$ cat src/rtl/rocket_launch_scheduler.sv
// Rocket slot pool manager: allocates the lowest free slot on a fire edge, retires
// rockets on hit or when off-screen, and rate-limits firing with a frame cooldown.

module rocket_slot #(
  parameter logic signed [10:0] Y_TOP_LIMIT    = -11'sd32,
  parameter logic signed [10:0] Y_BOTTOM_LIMIT = 11'sd479
) (
  input  logic               clk,
  input  logic               resetN,
  input  logic               set_i,
  input  logic signed [10:0] rocketY_i,
  input  logic               collision_i,
  output logic               active_o
);
  logic active_q, active_d, aged_q, aged_d, retire;

  // aged_q masks the first active cycle, while the controller still shows its stale position
  always_comb begin
    retire   = active_q & aged_q &
               (collision_i | (rocketY_i < Y_TOP_LIMIT) | (rocketY_i > Y_BOTTOM_LIMIT));
    active_d = set_i | (active_q & ~retire);
    aged_d   = active_q & ~retire;
  end

  always_ff @(posedge clk or negedge resetN) begin
    if (!resetN) begin
      active_q <= 1'b0;
      aged_q   <= 1'b0;
    end else begin
      active_q <= active_d;
      aged_q   <= aged_d;
    end
  end

  assign active_o = active_q;
endmodule

module rocket_launch_scheduler #(
  parameter int                 NUM_ROCKETS     = 4,
  parameter int                 COOLDOWN_FRAMES = 8,
  parameter logic signed [8:0]  ROCKET_SPEED    = 9'sh100,
  parameter logic signed [10:0] Y_TOP_LIMIT     = -11'sd32,
  parameter logic signed [10:0] Y_BOTTOM_LIMIT  = 11'sd479
) (
  input  logic                     clk,
  input  logic                     resetN,
  input  logic                     startOfFrame_i,
  input  logic                     fireReq_i,
  input  logic signed [10:0]       shooterX_i,
  input  logic signed [10:0]       shooterY_i,
  input  logic [11*NUM_ROCKETS-1:0] rocketY_i,
  input  logic [NUM_ROCKETS-1:0]   collision_i,
  output logic [NUM_ROCKETS-1:0]   isActive_o,
  output logic signed [10:0]       launchX_o,
  output logic signed [10:0]       launchY_o,
  output logic signed [8:0]        launchSpeed_o,
  output logic                     fireDropped_o,
  output logic [3:0]               activeCount_o
);
  localparam int CW = (COOLDOWN_FRAMES > 1) ? $clog2(COOLDOWN_FRAMES + 1) : 1;

  typedef enum logic [1:0] {IDLE, LAUNCH, COOLDOWN} state_t;

  typedef struct packed {
    logic signed [10:0] x;
    logic signed [10:0] y;
    logic signed [8:0]  speed;
  } launch_t;

  state_t                 state_q, state_d;
  launch_t                launch_q, launch_d;
  logic [CW-1:0]          cd_q, cd_d;
  logic [NUM_ROCKETS-1:0] pick_q, pick_d, pick, set_vec, active;
  logic                   fire_q, drop_q, drop_d, req, found;
  logic [3:0]             count_q, count_d;

  assign req = fireReq_i & ~fire_q;

  always_comb begin
    pick  = '0;
    found = 1'b0;
    for (int i = 0; i < NUM_ROCKETS; i++) begin
      if (!active[i] && !found) begin
        pick[i] = 1'b1;
        found   = 1'b1;
      end
    end
  end

  always_comb begin
    count_d = '0;
    for (int i = 0; i < NUM_ROCKETS; i++) count_d = count_d + {3'b000, active[i]};
  end

  always_comb begin
    state_d  = state_q;
    launch_d = launch_q;
    cd_d     = cd_q;
    pick_d   = pick_q;
    drop_d   = 1'b0;
    set_vec  = '0;
    case (state_q)
      IDLE: begin
        if (req) begin
          if (found) begin
            pick_d   = pick;
            launch_d = '{x: shooterX_i, y: shooterY_i, speed: ROCKET_SPEED};
            state_d  = LAUNCH;
          end else begin
            drop_d = 1'b1;
          end
        end
      end
      LAUNCH: begin
        set_vec = pick_q;
        cd_d    = CW'(COOLDOWN_FRAMES);
        state_d = (COOLDOWN_FRAMES == 0) ? IDLE : COOLDOWN;
      end
      COOLDOWN: begin
        if (req) drop_d = 1'b1;
        if (startOfFrame_i) begin
          cd_d = cd_q - CW'(1);
          if (cd_q <= CW'(1)) state_d = IDLE;
        end
      end
      default: state_d = IDLE;
    endcase
  end

  always_ff @(posedge clk or negedge resetN) begin
    if (!resetN) begin
      state_q  <= IDLE;
      launch_q <= '0;
      cd_q     <= '0;
      pick_q   <= '0;
      fire_q   <= 1'b0;
      drop_q   <= 1'b0;
      count_q  <= '0;
    end else begin
      state_q  <= state_d;
      launch_q <= launch_d;
      cd_q     <= cd_d;
      pick_q   <= pick_d;
      fire_q   <= fireReq_i;
      drop_q   <= drop_d;
      count_q  <= count_d;
    end
  end

  for (genvar g = 0; g < NUM_ROCKETS; g++) begin : g_slot
    rocket_slot #(
      .Y_TOP_LIMIT   (Y_TOP_LIMIT),
      .Y_BOTTOM_LIMIT(Y_BOTTOM_LIMIT)
    ) u_slot (
      .clk        (clk),
      .resetN     (resetN),
      .set_i      (set_vec[g]),
      .rocketY_i  (rocketY_i[11*g +: 11]),
      .collision_i(collision_i[g]),
      .active_o   (active[g])
    );
  end

  assign isActive_o    = active;
  assign launchX_o     = launch_q.x;
  assign launchY_o     = launch_q.y;
  assign launchSpeed_o = launch_q.speed;
  assign fireDropped_o = drop_q;
  assign activeCount_o = count_q;
endmodule

$ cat config.mk
export PLATFORM = ihp-sg13g2
export DESIGN_NAME = rocket_launch_scheduler
export DESIGN_NICKNAME = d
export VERILOG_FILES = /design/src/rtl/rocket_launch_scheduler.sv
export SDC_FILE = /design/constraint.sdc
export NUM_CORES = 1
export LEC_CHECK = 0
export BUFFER_PORTS_ARGS = -buffer_cell sg13g2_buf_2
export CORE_AREA = 18 18 113 116
export DETAILED_ROUTE_END_ITERATION = 10
export DIE_AREA = 0 0 131 134
export MAX_ROUTING_LAYER = Metal4
export PLACE_DENSITY = 0.76
export SYNTH_ARGS = -nofsm -noshare
export SYNTH_HDL_FRONTEND = slang
export SYNTH_SLANG_ARGS = --single-unit
$ cat constraint.sdc
create_clock -name clk -period 2.6 [get_ports clk]
set_input_delay 0.39 -clock clk [delete_from_list [all_inputs] [get_ports clk]]
set_output_delay 0.39 -clock clk [all_outputs]
set_load 0.02 [all_outputs]
==> results.toml, run 1 <==
[run_status]
outcome = "complete, no violations"

[drt]
wl_per_cell_microns = 25.6
vias_per_cell = 5.28
drc = 0
drt_iter0_markers = 83
antenna_left = 0
dr_total_vias = 1506
drt-total-wl_microns = 7300
first_pass_iters = 4

[power_and_ir_drop]
p_leak_nw = 294
power_mw = 2.45
power_per_cell_area_nw_per_um2 = 520
peakVddDrop_mv = 3.49

[critical_path]
rr_worst_depth = 5
worstSetupPathType = "flip-flop to flip-flop"
worstSetupEndpointType = "flip-flop"
arrival_ns = 1.46
critPathMaxFanout = 8
required_ns = 2.71
cp-start-kind = "flip-flop"

[final_layout]
nets = 359
final_cell_mix = "buf_2 (85), dfrbpq_1 (46), mux2_1 (29)"
multi_input_area_sq_um = 1320
final_common_cell = "buf_2"
areaGrowthSynthToFinish_pct = 20.7
drive_above_1_share_pct = 34.0
diodes = 0
seq_area_sq_um = 2250
fillers = 482

[clock_tree]
cts_setup_buffers = 0
path_clk_slew_ns = 0.04
post_cts_resized = 0
hold_buffers = 0
cts_tree = "built"
cts_root_buf = "buf_4"
cts_buffer_depth = 2
insertion_delay_ns = 0.22
htreeDepth = 3
cts_sinks = 46
cts_inserted_buffers = 9

[synthesis]
synth_xor_area_share_pct = 1.11
muxShareOfSynthArea_pct = 13.5
ys_warn_count = 1
synthCells = 186
synth.distinct_cells = 29
ys.flop_type = "dfrbpq_1"
syn-cell-area_sq_um = 3910
synth_seq_cells = 46
synthSimpleGateAreaFrac_pct = 13.3
synth_compound_area_share_pct = 5.94
synth_comb_area_leader = "multiplexers"
ys_seq_area_share_pct = 57.7
syn_avg_cell_area_sq_um = 21.0

[sta]
tightest_slew_ns = 0.264
rsz0062_at_grt = "false"
relSlewSlack_pct = 89.5
min_period_ns = 1.36
timing.final.crit_share_pct = 52.1
slew_violations = 0
drv_fanout = 0
fin_tns_setup_ns = 0
fmax_ghz = 0.738
hold_violations = 0
setup_violations = 0
clock_skew_ns = 0.00241

[floorplanning]
die_w_microns = 131
die_area_sq_um = 17600
core_sq_um = 8940
fp-row-count = 25
start_util_pct = 43.7
n_tap_cell = 0
pin_count = 114
die_h_microns = 134

[placement]
dp_hpwl_microns = 6000
io_buffers = 84
place.gp.congestion = 0.671

[global_route]
grt_pass1_vias = 1619
grt_use_total_pct = 8.13
grt_overflow = 0
antenna_found_initial = 0
grt_pass1_wl_microns = 10900
grt_max_degree = 9

[worst_hold_path]
whs_path_depth = 1
min_path_type = "primary input to flip-flop"

[run]
cap_violations = 0
==> metrics by stage <==
step                      setup WS (ns)  std cells  utilization (%)  cell area [sq um]  hold WS [ns]
after floorplan                    1.56        194                -               3960         0.263
after global placement             1.13        274             51.2               4570         0.275
after detailed placement           1.11        274             51.2               4570         0.285
after CTS                          1.21        285             52.8               4720         0.265
after global routing               1.09        285             52.8               4720         0.253
final                              1.24        285             52.8               4720         0.271
==> where the power goes <==
group | switching [mW] | internal [mW]
logic | 0.364 | 0.340
registers | 0.111 | 1.36
clock network | 0.144 | 0.129
==> final timing paths <==
path | start | endpoint | slack [ns]
worst min-delay path | fireReq_i | fire_q | 0.27
worst max register to register | g_slot[0].u_slot.active_o | launchY_o[2] | 1.24
worst min register to register | pick_q[3] | pick_q[3] | 0.29
min in group asynchronous | resetN | g_slot[2].u_slot.aged_q | 0.38
worst max-delay path | g_slot[0].u_slot.active_o | launchY_o[2] | 1.24
max in group asynchronous | resetN | launchX_o[10] | 1.50
==> critical path, cell delays in order, from the launching register on <==
cell	delay (ns)
dfrbpq_1	0.26
and4_2	0.16
nor4_2	0.25
buf_1	0.20
buf_1	0.19
mux2_1	0.19
==> cell families (layout without fill, tap and decap cells) <==
family,count (synthesis),count (layout)
buffers and inverters,30,121
and+or+nand+nor,54,54
muxes,29,29
DFF,46,46
xor gates and xnor gates,3,3
AOI/OAI and AO/OA,23,23
other,1,9
==> routing by layer <==
layer   routed length (microns)  up-vias  track usage [%]
Metal1                        -      852                -
Metal2                     4440      635             16.7
Metal3                     2710       19             7.79
Metal4                      144        0                0
Metal5                        0        -                -
==> synth_stat cells (2+ instances only) <==
cell | count | area share, %
buf_16 | 2 | 2.3
xnor2_1 | 2 | 0.74
nand3_1 | 3 | 0.70
a21oi_1 | 3 | 0.70
nand4_1 | 4 | 1.1
or4_1 | 3 | 1.1
mux2_1 | 29 | 13
nor3_1 | 4 | 0.93
dfrbpq_1 | 46 | 58
o21ai_1 | 12 | 2.8
a22oi_1 | 5 | 1.4
inv_1 | 10 | 1.4
buf_1 | 15 | 2.8
buf_8 | 3 | 1.8
nor2_1 | 4 | 0.74
or2_1 | 7 | 1.6
nand2_1 | 10 | 1.9
a221oi_1 | 2 | 0.74
nand2b_1 | 7 | 1.6
nor2b_1 | 6 | 1.4
==> registers in the layout (all words and copies together), names as in the netlist <==
signal,count
launchSpeed_o,1
state_q,2
pick_q,4
g_slot.u_slot.active_o,4
launchY_o,11
fire_q,1
fireDropped_o,1
cd_q,4
g_slot.u_slot.aged_q,4
launchX_o,11
activeCount_o,3
==> final cells by class <==
cell class / instances / area share [%]
tie: 9 / 1.39
inverter: 10 / 1.15
timing repair buffer: 100 / 18.7
sequential: 46 / 47.8
multi-input combinational: 109 / 28.0
clock inverter: 2 / 0.231
clock buffer: 9 / 2.77
(Power assumes the default switching activity.)
==> inputs of run 2 (changes only) <==
==> constraint.sdc (replaced) <==
create_clock -name clk -period 1.3 [get_ports clk]
set_input_delay 0.195 -clock clk [delete_from_list [all_inputs] [get_ports clk]]
set_output_delay 0.195 -clock clk [all_outputs]
set_load 0.02 [all_outputs]
==> run 2 against run 1 <==
Combinational power increased by 100%. Die area unchanged. Sequential share of layout area fell by 0.62 points. Fmax grew 25%. Highest routed layer unchanged.
==> results.toml, run 2 (synthesis results as in run 1) <==
[run_status]
outcome = "complete, no violations"

[power_and_ir_drop]
seq_power_share_pct = 59.5
p_comb_share_pct = 29.3
swShare_pct = 25.3
p_int_mw = 3.68
pwr-share-clk_pct = 11.2
peakVddDrop_mv = 9.14
power_mw = 4.93
p_sw_mw = 1.25
power_per_cell_area_nw_per_um2 = 1030
p_leak_nw = 286

[drt]
drc = 0
dr_total_vias = 1567
wl_per_cell_microns = 25.1
vias_per_cell = 5.37
antenna_left = 0
drt-total-wl_microns = 7340
drt_iter0_markers = 102
first_pass_iters = 4

[final_layout]
fillers = 502
drive_above_1_share_pct = 35.3
final_cell_mix = "buf_2 (91), dfrbpq_1 (46), mux2_1 (29)"
fin_util_pct = 53.5
final_common_cell = "buf_2"
nets = 366
diodes = 0
areaGrowthSynthToFinish_pct = 22.3

[global_route]
grt_max_degree = 9
metal2_usage_pct = 16.8
antenna_found_initial = 0
grt_util_metal3_pct = 8.05
grt_pass1_wl_microns = 11200
grtUsagemetal4_pct = 0
grt_overflow = 0
grt_pass1_vias = 1702
grt_use_total_pct = 8.27
gr-max-usage-layer = "Metal2"

[critical_path]
rr_endpoint = "launchY_o[4]"
rr_worst_depth = 5
timing.rr.start = "g_slot[2].u_slot.active_o"
slowest_delay_ns = 0.22
cpMaxStageDelayCell = "dfrbpq_1"
cp-start-kind = "flip-flop"
arrival_ns = 1.20
crit_path_cell_trace = "and4_2 -> nor4_2 -> buf_1 -> buf_2 -> mux2_1"
critPathMaxFanout = 7
worstSetupPathType = "flip-flop to flip-flop"
required_ns = 1.41
worstSetupEndpointType = "flip-flop"
reg2reg_slack_ns = 0.21

[sta]
tightest_slew_ns = 0.245
fmax_ghz = 0.920
final.setup.worst_slack_ns = 0.213
clock_skew_ns = 0.00293
fin_tns_setup_ns = 0
slew_violations = 0
hold_violations = 0
min_period_ns = 1.09
relSlewSlack_pct = 90.2
setup_violations = 0
drv_fanout = 0
rsz0062_at_grt = "false"
whs_ns = 0.0693
timing.final.crit_share_pct = 83.6

[clock_tree]
cts_root_buf = "buf_4"
post_cts_resized = 0
cts_tree = "built"
cts_inserted_buffers = 9
insertion_delay_ns = 0.22
cts_sinks = 46
cts_buffer_depth = 2
path_clk_slew_ns = 0.04
cts_setup_buffers = 0
htreeDepth = 3
hold_buffers = 0

[placement]
place.gp.congestion = 0.672
io_buffers = 84
pre_cts_ws_ns = 0.0637
dp_hpwl_microns = 6040

[worst_hold_path]
hold_path_end = "fire_q"
whs_path_depth = 1
hold_start = "fireReq_i"
min_path_type = "primary input to flip-flop"

[floorplanning]
die_w_microns = 131
pin_count = 114
core_sq_um = 8940
n_tap_cell = 0
die_area_sq_um = 17600
fp-row-count = 25
die_h_microns = 134
start_util_pct = 43.7

[run]
cap_violations = 0
==> run 2: final cells by class <==
class	count	area (sq um)	share of cell area, %
Sequential cell	46	2250	47.2
Multi-Input combinational cell	109	1320	27.6
Timing Repair Buffer	107	942	19.7
Clock buffer	9	131	2.73
Tie cell	9	65.3	1.37
Inverter	10	54.4	1.14
Clock inverter	2	10.9	0.228
==> run 2: how the worst max path moves through the flow <==
| stage | cells after the start | slack, ns | endpoint | start |
|---|---|---|---|---|
| 2_1_floorplan | 6 | 0.31 | launchX_o[0] | g_slot[2].u_slot.active_o |
| 3_3_place_gp | 4 | 0.1 | launchX_o[4] | g_slot[2].u_slot.active_o |
| 3_5_place_dp | 4 | 0.06 | launchX_o[4] | g_slot[2].u_slot.active_o |
| 4_1_cts | 4 | 0.05 | launchX_o[4] | g_slot[2].u_slot.active_o |
| 5_1_grt | 5 | 0.16 | launchY_o[4] | g_slot[2].u_slot.active_o |
| 6_report | 5 | 0.21 | launchY_o[4] | g_slot[2].u_slot.active_o |
==> run 2: per-layer routing <==
metal   share of wire, %  up-vias  wire [microns]
Metal2                60      677            4370
Metal3                39       18            2840
Metal4               1.8        0             129
Metal5                 0        -               0
Metal1                 -      872               -
==> run 2: through the flow <==
| stage | cell area (sq um) | cells |
|---|---|---|
| CTS | 4760 | 290 |
| floorplan | 3960 | 194 |
| finish | 4780 | 292 |
| detailed placement | 4620 | 279 |
| global placement | 4620 | 279 |
| global route | 4780 | 292 |
==> run 2: power groups by stage <==
stage                     combinational [mW]  sequential, mW  clock [mW]
after CTS                               1.46            2.94       0.575
after detailed placement                1.45            2.97           0
after floorplan                        0.794            3.15           0
after global placement                  1.42            2.95           0
after global routing                    1.58            2.99       0.629
final                                   1.44            2.93       0.553
==> run 2: critical path, delay by kind of cell (launching register included) <==
kind          cells  cell delay [ns]
flops             1             0.22
simple gates      2             0.26
mux               1             0.18
buf+inv           2             0.31
